<file path="src/rtl/pipeline_arbiter_round_robin_if.sv">
// Handshake bundle for pipeline_arbiter_round_robin: per-requester ready/valid inputs and one buffered output.
// Carries input_last/output_last only when PIPELINE_ARBITER_PACKET_LOCK_EN is defined.
interface pipeline_arbiter_round_robin_if #(
    parameter int WORD_WIDTH   = 8,
    parameter int INPUT_COUNT  = 4,
    parameter int SOURCE_WIDTH = 2
);
    logic [INPUT_COUNT-1:0]            input_valid;
    logic [INPUT_COUNT-1:0]            input_ready;
    logic [INPUT_COUNT*WORD_WIDTH-1:0] input_data;
    logic                              output_valid;
    logic                              output_ready;
    logic [WORD_WIDTH-1:0]             output_data;
    logic [SOURCE_WIDTH-1:0]           output_source;
`ifdef PIPELINE_ARBITER_PACKET_LOCK_EN
    logic [INPUT_COUNT-1:0]            input_last;
    logic                              output_last;

    // master: requesters plus downstream consumer; slave: the arbiter
    modport master (
        output input_valid, input_data, input_last, output_ready,
        input  input_ready, output_valid, output_data, output_source, output_last
    );
    modport slave (
        input  input_valid, input_data, input_last, output_ready,
        output input_ready, output_valid, output_data, output_source, output_last
    );
`else
    modport master (
        output input_valid, input_data, output_ready,
        input  input_ready, output_valid, output_data, output_source
    );
    modport slave (
        input  input_valid, input_data, output_ready,
        output input_ready, output_valid, output_data, output_source
    );
`endif
endinterface

</file>
<file path="src/rtl/pipeline_arbiter_round_robin.sv">
// Round-robin arbiter feeding a single half-buffer stage shared by INPUT_COUNT requesters.
// Optional packet lock (hold grant until input_last) enabled by PIPELINE_ARBITER_PACKET_LOCK_EN.
module pipeline_arbiter_round_robin #(
    parameter int WORD_WIDTH   = 8,
    parameter int INPUT_COUNT  = 4,
    parameter int SOURCE_WIDTH = 2
) (
    input logic                          clock,
    input logic                          clear,
    pipeline_arbiter_round_robin_if.slave bus
);
    typedef enum logic {
        EMPTY = 1'b0,
        FULL  = 1'b1
    } state_t;

    state_t                  state_reg;
    logic [SOURCE_WIDTH-1:0] pointer_reg;
    logic                    output_valid_reg;
    logic [WORD_WIDTH-1:0]   output_data_reg;
    logic [SOURCE_WIDTH-1:0] output_source_reg;

    logic [WORD_WIDTH-1:0]   word_array [INPUT_COUNT];
    logic                    grant_found;
    logic [SOURCE_WIDTH-1:0] grant_index;
    logic [SOURCE_WIDTH-1:0] next_pointer;
    logic [SOURCE_WIDTH:0]   search_sum;
    logic [SOURCE_WIDTH-1:0] search_index;
    logic                    load_enable;

`ifdef PIPELINE_ARBITER_PACKET_LOCK_EN
    logic                    lock_reg;
    logic [SOURCE_WIDTH-1:0] lock_source_reg;
    logic                    output_last_reg;
`endif

    genvar gi;
    generate
        for (gi = 0; gi < INPUT_COUNT; gi++) begin : g_slice
            assign word_array[gi] = bus.input_data[gi*WORD_WIDTH +: WORD_WIDTH];
        end
    endgenerate

    // Search starts at the priority pointer and wraps; the first valid requester wins.
    always_comb begin
        grant_found  = 1'b0;
        grant_index  = pointer_reg;
        search_sum   = '0;
        search_index = '0;
        for (int k = 0; k < INPUT_COUNT; k++) begin
            search_sum = {1'b0, pointer_reg} + (SOURCE_WIDTH+1)'(k);
            if (search_sum >= (SOURCE_WIDTH+1)'(INPUT_COUNT)) begin
                search_sum = search_sum - (SOURCE_WIDTH+1)'(INPUT_COUNT);
            end
            search_index = search_sum[SOURCE_WIDTH-1:0];
            if (!grant_found && bus.input_valid[search_index]) begin
                grant_found = 1'b1;
                grant_index = search_index;
            end
        end
`ifdef PIPELINE_ARBITER_PACKET_LOCK_EN
        // Mid-packet, only the locked requester may be granted.
        if (lock_reg) begin
            grant_found = bus.input_valid[lock_source_reg];
            grant_index = lock_source_reg;
        end
`endif
    end

    assign next_pointer = (grant_index == SOURCE_WIDTH'(INPUT_COUNT - 1)) ? '0
                                                                         : grant_index + 1'b1;
    assign load_enable  = (state_reg == EMPTY) && !clear && grant_found;

    generate
        for (gi = 0; gi < INPUT_COUNT; gi++) begin : g_ready
            assign bus.input_ready[gi] = load_enable && (grant_index == SOURCE_WIDTH'(gi));
        end
    endgenerate

    always_ff @(posedge clock) begin
        if (clear) begin
            state_reg         <= EMPTY;
            pointer_reg       <= '0;
            output_valid_reg  <= 1'b0;
            output_data_reg   <= '0;
            output_source_reg <= '0;
`ifdef PIPELINE_ARBITER_PACKET_LOCK_EN
            lock_reg          <= 1'b0;
            lock_source_reg   <= '0;
            output_last_reg   <= 1'b0;
`endif
        end else begin
            case (state_reg)
                EMPTY: begin
                    if (load_enable) begin
                        state_reg         <= FULL;
                        output_valid_reg  <= 1'b1;
                        output_data_reg   <= word_array[grant_index];
                        output_source_reg <= grant_index;
`ifdef PIPELINE_ARBITER_PACKET_LOCK_EN
                        output_last_reg   <= bus.input_last[grant_index];
                        if (bus.input_last[grant_index]) begin
                            lock_reg    <= 1'b0;
                            pointer_reg <= next_pointer;
                        end else begin
                            lock_reg        <= 1'b1;
                            lock_source_reg <= grant_index;
                        end
`else
                        pointer_reg       <= next_pointer;
`endif
                    end
                end
                FULL: begin
                    // Data and source stay put after the word leaves.
                    if (bus.output_ready) begin
                        state_reg        <= EMPTY;
                        output_valid_reg <= 1'b0;
                    end
                end
                default: begin
                    state_reg        <= EMPTY;
                    output_valid_reg <= 1'b0;
                end
            endcase
        end
    end

    assign bus.output_valid  = output_valid_reg;
    assign bus.output_data   = output_data_reg;
    assign bus.output_source = output_source_reg;
`ifdef PIPELINE_ARBITER_PACKET_LOCK_EN
    assign bus.output_last   = output_last_reg;
`endif

endmodule

</file>
<file path="src/flat_wrapper.sv">
// flat-port wrapper written by rule: the top's interface ports become plain ports
module pipeline_arbiter_round_robin_flat 
#(
    parameter int WORD_WIDTH   = 8,
    parameter int INPUT_COUNT  = 4,
    parameter int SOURCE_WIDTH = 2
)
  (clock, clear, bus_input_valid, bus_input_data, bus_output_ready, bus_input_ready, bus_output_valid, bus_output_data, bus_output_source);
  pipeline_arbiter_round_robin_if #(.WORD_WIDTH(WORD_WIDTH), .INPUT_COUNT(INPUT_COUNT), .SOURCE_WIDTH(SOURCE_WIDTH)) bus_i ();
  input logic clock;
  input logic clear;
  input wire logic [$bits(bus_i.input_valid)-1:0] bus_input_valid;
  input wire logic [$bits(bus_i.input_data)-1:0] bus_input_data;
  input wire logic [$bits(bus_i.output_ready)-1:0] bus_output_ready;
  output wire logic [$bits(bus_i.input_ready)-1:0] bus_input_ready;
  output wire logic [$bits(bus_i.output_valid)-1:0] bus_output_valid;
  output wire logic [$bits(bus_i.output_data)-1:0] bus_output_data;
  output wire logic [$bits(bus_i.output_source)-1:0] bus_output_source;
  assign bus_i.input_valid = bus_input_valid;
  assign bus_i.input_data = bus_input_data;
  assign bus_i.output_ready = bus_output_ready;
  assign bus_input_ready = bus_i.input_ready;
  assign bus_output_valid = bus_i.output_valid;
  assign bus_output_data = bus_i.output_data;
  assign bus_output_source = bus_i.output_source;
  pipeline_arbiter_round_robin #(.WORD_WIDTH(WORD_WIDTH), .INPUT_COUNT(INPUT_COUNT), .SOURCE_WIDTH(SOURCE_WIDTH)) u_core (.clock(clock), .clear(clear), .bus(bus_i));
endmodule
</file>
<file path="config.mk">
export PLATFORM = asap7
export DESIGN_NAME = pipeline_arbiter_round_robin_flat
export DESIGN_NICKNAME = d
export VERILOG_FILES = /design/src/rtl/pipeline_arbiter_round_robin_if.sv /design/src/rtl/pipeline_arbiter_round_robin.sv /design/src/flat_wrapper.sv
export SDC_FILE = /design/constraint.sdc
export NUM_CORES = 1
export LEC_CHECK = 0
export BUFFER_PORTS_ARGS = -buffer_cell BUFx3_ASAP7_75t_R
export CAP_MARGIN = 0
export CORE_MARGIN = 1
export CORE_UTILIZATION = 43
export CORNER = TC
export DETAILED_ROUTE_END_ITERATION = 10
export PLACE_DENSITY_LB_ADDON = 0.1
export RECOVER_POWER = 50
export SLEW_MARGIN = 0
export SYNTH_ARGS = -nofsm -noshare
export SYNTH_HDL_FRONTEND = slang
export SYNTH_SLANG_ARGS = --single-unit
</file>
<file path="constraint.sdc">
# times in ps, capacitances in fF
create_clock -name clock -period 350 [get_ports clock]
set_clock_uncertainty 10 [all_clocks]
set_input_delay 70 -clock clock [delete_from_list [all_inputs] [get_ports clock]]
set_output_delay 70 -clock clock [all_outputs]
set_load 1 [all_outputs]
</file>
Word-level counts from Yosys, hierarchy flattened
Index checks and enable logic that the tools add are counted.
{"block": "word_totals", "register_bits": 14, "input_bits": 39, "output_inout_bits": 15, "wordCells": 75}
{"block": "classes", "add_sub_neg": 8, "magnitude_cmp": 9, "eq_ne": 5, "n_mux": 30, "bitwise": 2, "n_reduce_logical": 16}
{"operator": "2-bit 2-to-1 mux", "n": 9}
{"operator": "8-bit binary-select mux with 2-bit select", "n": 1}
{"operator": "8-bit 2-to-1 mux", "n": 2}
{"operator": "3-bit greater-or-equal comparator, second input constant", "n": 4}
{"operator": "2-bit by 3-bit less-than comparator with 1-bit output, second input constant", "n": 4}
{"operator": "1-bit 2-to-1 mux", "n": 12}
{"operator": "1-bit logical AND", "n": 9}
{"operator": "1-bit binary-select mux with 2-bit select", "n": 4}
{"operator": "2-bit by 1-bit subtractor with 2-bit output, second input constant", "n": 4}
{"operator": "2-bit by 2-bit adder with 3-bit output, second input constant", "n": 2}
{"operator": "2-bit == test, second input constant", "n": 2}
{"operator": "1-bit zero test", "n": 4}
{"operator": "1-bit one-hot mux with 2 select lines", "n": 2}
{"operator": "2-bit AND reduction", "n": 2}
{"operator": "2-bit by 1-bit adder with 3-bit output, second input constant", "n": 1}
{"operator": "2-bit by 3-bit greater-or-equal comparator with 1-bit output, second input constant", "n": 1}
{"operator": "2-bit NOT with 3-bit output", "n": 1}
{"operator": "2-bit by 1-bit adder with 2-bit output, second input constant", "n": 1}
{"operator": "2-bit by 1-bit == test with 1-bit output, second input constant", "n": 1}
{"operator": "2-bit zero test", "n": 1}
{"operator": "2-bit by 1-bit != test with 1-bit output, second input constant", "n": 1}
{"operator": "2-bit != test, second input constant", "n": 1}
{"operator": "1-bit NOT", "n": 1}

Logic depth before layout (Yosys ltp)
Gate-level depths: netlist of the first run.
{"block": "depth", "depth_word": 18, "mapped_depth": 7, "mapped_depth_nobuf": 5}

Worst setup path before layout of the first run
No wires, ideal clock.
{"block": "synth_path", "path_type": "in2out", "from": "input bus_input_valid[0]", "to": "output bus_input_ready[0]", "arrival_time_ps": 237.2, "required_ps": 270.0, "path_slack_ps": 32.8, "stages": 6, "path_buffers": 1, "cell_sequence": "OR4x2 NAND2x2 OR2x2 BUFx6f NOR2x2 AND2x2"}
{"block": "synth_via", "elab_chain_len": 14, "elab_cells_between_ends": 25, "classes_between": "16 x mux; 9 x reduce/logical"}
{"item": "start: declaration", "line": "flat_wrapper.sv:12", "source": "input wire logic [$bits(bus_i.input_valid)-1:0] bus_input_valid;"}
{"item": "1-bit binary-select mux with 2-bit select", "line": "pipeline_arbiter_round_robin.sv:56", "source": "if (!grant_found && bus.input_valid[search_index]) begin"}
{"item": "1-bit 2-to-1 mux (not written as such)", "line": "pipeline_arbiter_round_robin.sv:56"}
{"item": "1-bit 2-to-1 mux", "line": "pipeline_arbiter_round_robin.sv:56"}
{"item": "1-bit zero test", "line": "pipeline_arbiter_round_robin.sv:56"}
{"item": "1-bit logical AND", "line": "pipeline_arbiter_round_robin.sv:56"}
{"item": "1-bit 2-to-1 mux", "line": "pipeline_arbiter_round_robin.sv:56"}
{"item": "1-bit zero test", "line": "pipeline_arbiter_round_robin.sv:56"}
{"item": "1-bit logical AND", "line": "pipeline_arbiter_round_robin.sv:56"}
{"item": "1-bit 2-to-1 mux", "line": "pipeline_arbiter_round_robin.sv:56"}
{"item": "1-bit zero test", "line": "pipeline_arbiter_round_robin.sv:56"}
{"item": "1-bit logical AND", "line": "pipeline_arbiter_round_robin.sv:56"}
{"item": "2-bit 2-to-1 mux or 1-bit 2-to-1 mux (tied branches)", "line": "pipeline_arbiter_round_robin.sv:56"}
{"item": "2-bit zero test or 1-bit logical AND (tied branches)", "line": "pipeline_arbiter_round_robin.sv:76, pipeline_arbiter_round_robin.sv:72"}
{"item": "1-bit logical AND (*)", "line": "pipeline_arbiter_round_robin.sv:76", "source": "assign bus.input_ready[gi] = load_enable && (grant_index == SOURCE_WIDTH'(gi));"}
{"item": "end: declaration", "line": "flat_wrapper.sv:15", "source": "output wire logic [$bits(bus_i.input_ready)-1:0] bus_input_ready;"}
Mark *: on every way between the ends. The rest lies on a longest branch, timed or not. The select of a mux whose other input is x is not followed.

Worst setup path after layout of the first run
{"block": "layout_path", "from": "register u_core.pointer_reg[1]", "to": "output bus_input_ready[1]"}
{"block": "layout_via", "elab_chain_len": 16, "elab_cells_between_ends": 40, "classes_between": "7 x add/sub; 4 x order compare; 1 x eq/ne; 20 x mux; 8 x reduce/logical"}
{"item": "start: declaration", "line": "pipeline_arbiter_round_robin.sv:18", "source": "logic [SOURCE_WIDTH-1:0] pointer_reg;"}
{"item": "start signal: assignment", "line": "pipeline_arbiter_round_robin.sv:110", "source": "pointer_reg <= next_pointer;"}
{"item": "parallel branches: the longest is 15 deep, another holds 2-bit by 1-bit adder with 3-bit output"}
{"item": "1-bit logical AND (*)", "line": "pipeline_arbiter_round_robin.sv:76"}
Mark *: on every way between the ends. The select of a mux whose other input is x is not followed.

==> results of run 1 <==
==> what timing repair did <==
item | 4_1_cts | 5_1_grt
pin swaps | 0 | 2
setup endpoints to repair | 2 | 2
setup buffers | 2 | 3
gates resized for setup | 0 | 1
==> power groups by stage <==
| stage | Combinational, mW | Sequential, mW | Clock (mW) |
|---|---|---|---|
| final | 0.0945 | 0.0665 | 0.0298 |
| after global routing | 0.0987 | 0.0671 | 0.0318 |
| after floorplan | 0.0671 | 0.0677 | 0 |
| after global placement | 0.0921 | 0.0688 | 0 |
| after CTS | 0.0949 | 0.0666 | 0.0300 |
| after detailed placement | 0.0926 | 0.0688 | 0 |
==> metal layers <==
metal	routed length, um	global-route usage	vias up
M7	0	0	-
M6	0	0	0
M5	22	0.0374	0
M4	30	0.0287	22
M3	166	0.132	86
M2	166	0.166	766
M1	-	-	594
==> kinds of logic after synthesis <==
kind of cell | Yosys count
AOI/OAI and AO/OA | 60
and+or+nand+nor | 28
buffers and inverters | 26
DFF | 14
xor gates and xnor gates | 1
==> cells in the mapped netlist, types with 2 or more instances <==
cell type / instances
BUFx6f: 4
BUFx2: 5
INVx1: 14
AO222x2: 8
OA21x2: 22
AOI21x1: 3
AND2x2: 3
AND3x1: 4
OR2x2: 2
DFFHQNx1: 14
AO22x1: 17
AO21x1: 5
NOR2x1: 14
==> path summary, 6_finish.rpt <==
path                           startpoint                        end  slack (ps)
setup reg to reg    u_core.pointer_reg[1]  u_core.bus.output_data[5]          58
hold reg to reg   u_core.bus.output_valid    u_core.bus.output_valid          60
setup / recovery    u_core.pointer_reg[1]         bus_input_ready[1]          12
hold / removal           bus_output_ready    u_core.bus.output_valid          42
==> layout make-up <==
| class | count | share of cell area |
|---|---|---|
| multi-input cells | 89 | 0.461 |
| repair buffers | 67 | 0.254 |
| flip-flops and latches | 14 | 0.183 |
| well taps | 44 | 0.0574 |
| inverters | 15 | 0.0300 |
| clock buffers | 4 | 0.0150 |
==> worst max-delay path: stages, from the launching register on <==
cell and delay [ps]:
DFFHQNx1 69, INVx2 21, AND3x4 31, OA31x2 32, NOR2x2 19, AND2x2 24, BUFx3 17
==> impl_results.md, run 1 <==
- Worst vdd ir: 2330 uV
- Ports: 54
- Cell Pwr Density: between 8000 and 9000 nW/um^2
- Post-synth ARST share: 0
- PortBufs: 53
- Clock power frac: 0.156
- Most frequent cells in the layout: 55 x BUFx3, 22 x OA21x2, 17 x AO22x1
- Crit path launch type: flop
- Drt first pass iters: 3
- Hold depth: 3
- Final WL: slightly below 400 um
- CTS HTree Levels: 1
- Synth top area share: 0.254
- Worst slew pin tran: approximately 63 ps
- Compound-Gate Fraction of Synth Area: 0.462
- # hold bufs at CTS: 0
- Logic pwr share: 0.495
- Wirelength per Cell: 1.66 um
- Rows: 22
- Crit-path max FO: 7
- CTS Buffer Depth: 2
- LEAKAGE: 19.1 nW
- Num CTS Buffers: 3
- Cell total after placement: 224
- Sequential fraction of the synthesis area: 0.254
- Syn nets: 168
- R2R depth: 6
- Pwr Total: 191 uW
- Required @ worst endpoint: 270 ps
- Post-layout min period: 338 ps
- Avg Cell Area, Syn: 0.125 um^2
- Number of global-route vias before repair: between 1000 and 1500
- Total negative slack: 0 ps
- Switching Fraction: 0.326
- CP arrival: 258 ps
- Crit. End Element: output pin
- Combinational family with the most area after synthesis: compound AO/OA/AOI/OAI gates
- Area growth, synth to finish: 39.1%
- Placeable core area: 35.9 um^2
- Die Ht: 8.11 um
- Post-synth top flop: DFFHQNx1
- ANT cells: 0
- Share of cells above drive strength 1: 0.603
- Die area: approximately 66 um^2
- Xor and xnor area share after synthesis: 0.00998
- Final Worst Setup Slack: 11.7 ps
- Placement Cell Area: 21.6 um^2
- Max Clk Rate: just under 3000 MHz
- Tightest Hold Check Type: primary input to flop
- Hold slack: 41.5 ps
- Pins over their slew limit: 0
- Final count of hold timing violations: 0
- Synth warnings: 1
- Max reg flops: 8
- Dominant cell type by area after synthesis: DFFHQNx1
- Pre-CTS setup slack: approximately 15 ps
- Synthesized flop and latch total: 14
- Final Cell Area: around 22 um^2
- Crit Path Class: flop to output pin
- Setup violations, final: 0
- Simple-Gate Fraction of Synth Area: 0.162
- Nets: 229
- Largest net degree at the start of global routing: 18
- Register Area: around 4.1 um^2
- Fill cells: 212
- DRC Markers: 0
- Clock root cell: BUFx2
- Synth unique cells: 27
- Unrepaired setup endpoints after global routing: false
- First-pass GRT wire length: 636 um
- Overall routing resource usage: 0.0739
- CTS Sinks: 14
- Int Pwr: 129 uW
- Worst-skew pair later-pin latency: around 42 ps
- Finished Layout Cells: 233
- Post-Syn Instances: 129
- Synth area leaders: DFFHQNx1 25%, OA21x2 14%, AO22x1 14%
- Worst slew margin: 0.804
- Placer Congestion: 0.515
- Clk slew on worst S/H paths: 26 ps
- Remaining Overflow, GRT: 0
- Commonest non-fill, non-tap cell in the layout: BUFx3
- Mapped Area: 16.1 um^2
- Die Wd: 8.11 um
- Routed Antenna Nets: 0
- Outcome: finished, final reports clean
- Fin crit share: 0.967
- Maxcap violations: 0
- CTS tree: done
- Iter 0 DRT Violations: 7
- Area of the multi-input gates: approximately 10 um^2
- Final Util: 0.622
- Vias: 1468
- Dpl hpwl: 308 um
- Synthesized-area fraction occupied by adder cells: 0
- Initial Util: 0.447
- Seq pwr share: 0.349
- P_sw: 62.2 uW
- Routed vias/inst: 6.30
No activity file was read; power rests on OpenSTA's default activity.
==> inputs of run 2 (changes only) <==
--- a/config.mk
+++ b/config.mk
@@ -6,7 +6,7 @@
 export NUM_CORES = 1
 export LEC_CHECK = 0
 export BUFFER_PORTS_ARGS = -buffer_cell BUFx3_ASAP7_75t_R
-export CAP_MARGIN = 0
+export CORE_ASPECT_RATIO = 0.8
 export CORE_MARGIN = 1
 export CORE_UTILIZATION = 43
 export CORNER = TC
==> run 2 against run 1 <==
Routed wire length up 6.2%. Die area grew 0.24%. Critical path depth grew 1. Maximum frequency fell by 1.5%. Clock-buffer cell count is the same. Combinational power rose by 3.8%. Global-route usage up 0.41 points. Clock power about the same. Sequential share of layout area about the same. Design area grew 0.26%. Setup slack lost 5.0 ps. Largest cell class unchanged. Largest power group unchanged.
==> impl_results.md, run 2 (same netlist as run 1, synthesis figures left out) <==
- Nets: 233 (+1.7%)
- Crit. End Element: output pin
- Number of global-route vias before repair: 1497 (+2.3%)
- Iter 0 DRT Violations: 21 (+14)
- PortBufs: 53 (unchanged)
- Fin crit share: 0.981 (+0.0144)
- Largest stage delay, worst path: 57 ps (-13 ps)
- Final count of hold timing violations: 0 (unchanged)
- Max reg flops: 8 (unchanged)
- CP arrival: 263 ps (+5 ps)
- LEAKAGE: 19.3 nW (+1.1%)
- Wirelength per Cell: 1.77 um (+7.1%)
- Die Wd: 8.83 um (+8.9%)
- Worst path cell trace: BUFx2, OR4x2, NAND2x2, OR2x2, NOR2x2, AND2x2, BUFx3
- Clk slew on worst S/H paths: 27 ps (about the same)
- Crit Path Class: primary input to output pin
- Overall routing resource usage: 0.0779 (+0.00405)
- Largest net degree at the start of global routing: 18 (unchanged)
- Outcome: finished, final reports clean
- CTS Sinks: 14 (unchanged)
- First-pass GRT wire length: 670 um (+5.3%)
- Remaining Overflow, GRT: 0 (unchanged)
- Area growth, synth to finish: 39.5%
- Setup violations, final: 0 (unchanged)
- Commonest non-fill, non-tap cell in the layout: BUFx3
- # resized after CTS: 0 (unchanged)
- Routed Antenna Nets: 0 (unchanged)
- Post-layout min period: 343 ps (+5.04 ps)
- Max Clk Rate: 2910 MHz (-1.5%)
- Die area: 66.0 um^2 (+0.24%)
- Worst vdd ir: 2200 uV (-5.7%)
- Required @ worst endpoint: 270 ps (about the same)
- CTS tree: done
- Most frequent cells in the layout: 58 x BUFx3, 22 x OA21x2, 17 x AO22x1
- Worst slew margin: 0.830 (+0.0267)
- Rows: 19 (-14%)
- Worst slew pin tran: 54.3 ps (-8.53 ps)
- Placeable core area: 34.9 um^2 (-2.8%)
- Final Cell Area: 22.4 um^2 (+0.26%)
- Share of cells above drive strength 1: 0.601 (-0.00214)
- Initial Util: 0.460 (+0.0131)
- Pre-CTS setup slack: 8.19 ps (-6.40 ps)
- Final Util: 0.642 (+0.0199)
- Crit path launch type: primary input
- Maxcap violations: 0 (unchanged)
- WP buf/inv: 2 (unchanged)
- Pins over their slew limit: 0 (unchanged)
- ANT cells: 0 (unchanged)
- Routed vias/inst: 6.45 (+2.3%)
- Final Worst Setup Slack: 6.66 ps (-5.04 ps)
- Clock root cell: BUFx2
- Worst-skew pair later-pin latency: 43 ps (about the same)
- CTS Buffer Depth: 2 (unchanged)
- Unrepaired setup endpoints after global routing: false
- Final WL: 410 um (+6.2%)
- Vias: 1489 (+1.4%)
- Crit-path max FO: 7 (unchanged)
- Placer Congestion: 0.516 (+0.12%)
- Top delay family on crit path: simple AND/OR/NAND/NOR gates
- Placement Cell Area: 21.5 um^2 (-0.81%)
- Dpl hpwl: 317 um (+3.0%)
- Die Ht: 7.47 um (-8.0%)
- DRC Markers: 0 (unchanged)
- Tightest Hold Check Type: primary input to flop
- Num CTS Buffers: 3 (unchanged)
- Slowest CP cell: OR4x2
- Cell Pwr Density: 8680 nW/um^2 (+1.7%)
- Pwr Total: 195 uW (+2.0%)
- Ports: 54 (unchanged)
- CTS HTree Levels: 1 (unchanged)
- Total negative slack: 0 ps (unchanged)
- Drt first pass iters: 3 (unchanged)
## run 2: cell types whose count changed in the layout (fill, tap and decap cells not counted), sizes merged
cell and change:
NOR2 +1, BUF +3
## run 2: power by group
group          leakage (nW)  internal (mW)  switching [mW]
combinational          15.8         0.0567          0.0414
clock                 0.341         0.0140          0.0160
sequential             3.17         0.0600         0.00639
## run 2: worst paths after layout
kind         depth (start not counted)  slack, ps                    start                         to
max reg2reg                          7         39    u_core.pointer_reg[1]  u_core.bus.output_data[5]
min reg2reg                          2         60  u_core.bus.output_valid    u_core.bus.output_valid
max                                  7          7       bus_input_valid[0]         bus_input_ready[1]
min                                  3         40         bus_output_ready    u_core.bus.output_valid
## run 2: repair_timing
action,CTS,global route
hold buffers,0,0
setup buffers,2,6
endpoints found under the setup margin,3,3
pin swaps,0,2
gates cloned,0,1
## run 2: layout make-up
type                       instances  area [um^2]
sequential                        14         4.08
multi-input combinational         90         10.3
inverter                          15        0.671
tap                               38         1.11
clock buffer                       4        0.335
fill                             197         12.5
timing repair buffer              70         5.95
## run 2: layer usage
layer | part of all wire | up-vias | wire [um] | track usage
M1 | - | 603 | - | -
M6 | 0 | 0 | 0 | 0
M4 | 0.11 | 25 | 45 | 0.0270
M2 | 0.41 | 759 | 170 | 0.186
M7 | 0 | - | 0 | 0
M5 | 0.059 | 0 | 24 | 0.0375
M3 | 0.41 | 102 | 169 | 0.133
## run 2: tightest hold or removal path, cell delays in order
cell and delay, ps:
BUFx3 13, OA21x2 19, NOR2x1 8
## run 2: through the flow
step / std cells / hold WS [ps]
6_report: 231 / 39.8
2_1_floorplan: 129 / 57.8
4_1_cts: 224 / 39.4
3_5_place_dp: 218 / 59.5
5_1_grt: 231 / 37.3
3_3_place_gp: 218 / 59.4
==> inputs of run 3 (changes only) <==
--- a/config.mk
+++ b/config.mk
@@ -6,9 +6,11 @@
 export NUM_CORES = 1
 export LEC_CHECK = 0
 export BUFFER_PORTS_ARGS = -buffer_cell BUFx3_ASAP7_75t_R
+export CELL_PAD_IN_SITES_DETAIL_PLACEMENT = 1
+export CELL_PAD_IN_SITES_GLOBAL_PLACEMENT = 1
 export CORE_ASPECT_RATIO = 0.8
 export CORE_MARGIN = 1
-export CORE_UTILIZATION = 43
+export CORE_UTILIZATION = 36
 export CORNER = TC
 export DETAILED_ROUTE_END_ITERATION = 10
 export PLACE_DENSITY_LB_ADDON = 0.1
==> run 3 against run 2 <==
First-iteration DRC count is 38% lower. Highest routed layer unchanged. Critical endpoint is now bus_input_ready[0]. Routed wire length is 6.3% higher. Design area is 0.65% lower. Non-clock buffer count is 2 lower. Clock-buffer cell count stayed put. Power is 1.3% lower. Register-to-register slack better by 23 ps.
==> impl_results.md, run 3 (same netlist as run 1, synthesis figures left out) <==
- Vias: 1461 (-1.9%)
- Largest net degree at the start of global routing: 18 (unchanged)
- Drt first pass iters: 4 (+1)
- ANT cells: 0 (unchanged)
- Cell total after placement: 222 (+1.8%)
- Routed Antenna Nets: 0 (unchanged)
- Maxcap violations: 0 (unchanged)
- Placement Cell Area: 21.6 um^2 (+0.54%)
- Placer Congestion: 0.533 (+3.3%)
- Rows: 21 (+2)
- Clk slew on worst S/H paths: 25 ps (-2 ps)
- Pins over their slew limit: 0 (unchanged)
- Tightest Hold Check Type: primary input to flop
- Crit Path Class: primary input to output pin
- CP arrival: 263 ps (about the same)
- CTS Sinks: 14 (unchanged)
- Final count of hold timing violations: 0 (unchanged)
- Share of cells above drive strength 1: 0.600 (-0.00104)
- Routed length on M3: 182 um (+7.7%)
- Overall routing resource usage: 0.0744 (-0.00350)
- Routed vias/inst: 6.30 (-2.3%)
- Max Clk Rate: 2910 MHz (about the same)
- # hold bufs at CTS: 0 (unchanged)
- M4 WL: 37 um (-18%)
- Post-layout min period: 343 ps (-0.259 ps)
- Clock root cell: BUFx2
- Crit-path max FO: 7 (unchanged)
- CTS HTree Levels: 1 (unchanged)
- Hold slack: 41.6 ps (+1.81 ps)
- CTS Buffer Depth: 2 (unchanged)
- Die Ht: 7.98 um (+6.8%)
- R2R depth: 6 (-1)
- Final Cell Area: 22.3 um^2 (-0.65%)
- Worst slew pin tran: 55.4 ps (+1.10 ps)
- Required @ worst endpoint: 270 ps (about the same)
- Initial Util: 0.383 (-0.0773)
- Number of global-route vias before repair: 1503 (+0.40%)
- Worst slew margin: 0.827 (-0.00345)
- DRC Markers: 0 (unchanged)
- Die Wd: 9.47 um (+7.2%)
- Final WL: 436 um (+6.3%)
- Worst vdd ir: 2230 uV (+1.5%)
- Wl on M2: 192 um (+13%)
- Area growth, synth to finish: 38.6%
- Outcome: finished, final reports clean
- Dpl hpwl: 344 um (+8.6%)
- Die area: 75.5 um^2 (+14%)
- Worst-skew pair later-pin latency: 43 ps (about the same)
- First-pass GRT wire length: 690 um (+3.0%)
- Max reg flops: 8 (unchanged)
- Setup violations, final: 0 (unchanged)
- Fill cells: 341 (+73%)
- Ports: 54 (unchanged)
- Hold depth: 3 (unchanged)
- Num CTS Buffers: 3 (unchanged)
- Crit. End Element: output pin
- Nets: 230 (-1.3%)
- PortBufs: 53 (unchanged)
- Wirelength per Cell: 1.88 um (+5.9%)
- Fin crit share: 0.980 (about the same)
- LEAKAGE: 19.0 nW (-1.4%)
- Total negative slack: 0 ps (unchanged)
- Cell Pwr Density: 8630 nW/um^2 (-0.66%)
- Most frequent cells in the layout: 56 x BUFx3, 22 x OA21x2, 17 x AO22x1
- Placeable core area: 41.9 um^2 (+20%)
- Commonest non-fill, non-tap cell in the layout: BUFx3
- Finished Layout Cells: 232 (+0.43%)
- Remaining Overflow, GRT: 0 (unchanged)
- Crit path launch type: primary input
- CTS tree: done
- Iter 0 DRT Violations: 13 (-38%)
-- run 3: cell types whose count changed in the layout (fill, tap and decap cells not counted), sizes merged --
cell,change
BUF,-2
NOR2,-1
-- run 3: routing by layer --
metal,vias up,track usage,share of wire
M3,82,0.142,0.42
M7,-,0,0
M2,755,0.166,0.44
M6,0,0,0
M1,596,-,-
M4,28,0.0241,0.085
M5,0,0.0326,0.053
-- run 3: worst max-delay path, stage by stage --
cell	delay (ps)
BUFx2	23
OR4x2	56
NAND2x2	22
OR2x2	30
NOR2x2	17
AND2x2	25
BUFx3	17
-- run 3: path summary, 6_finish.rpt --
check / endpoint / slack [ps] / from
hold reg to reg: u_core.bus.output_valid / 59 / u_core.bus.output_valid
setup / recovery: bus_input_ready[0] / 7 / bus_input_valid[0]
hold / removal: u_core.bus.output_valid / 42 / bus_output_ready
setup reg to reg: u_core.bus.output_data[5] / 62 / u_core.pointer_reg[1]
-- run 3: layout make-up --
cell class / count / area [um^2] / share of cell area
clock buffer: 4 / 0.335 / 0.0151
inverter: 15 / 0.671 / 0.0301
multi-input combinational: 89 / 10.2 / 0.457
sequential: 14 / 4.08 / 0.183
tap: 42 / 1.22 / 0.0550
timing repair buffer: 68 / 5.77 / 0.259
-- run 3: report_power, final --
group	leakage (nW)	switching (mW)	internal (mW)
Sequential	3.17	0.00669	0.0600
Combinational	15.5	0.0408	0.0547
Clock	0.341	0.0158	0.0140
-- run 3: metrics by stage --
step	utilization	setup WS [ps]	power, mW
floorplan	-	32.8	0.135
global placement	0.514	9.41	0.161
detailed placement	0.514	6.67	0.162
CTS	0.525	0.000999	0.191
global route	0.531	-0.615	0.199
finish	0.531	6.92	0.192
-- run 3: repair_timing --
item                       CTS  global route
setup buffers                1             5
gates resized for setup      0             0
pin swaps                    1             1
setup endpoints to repair    3             3
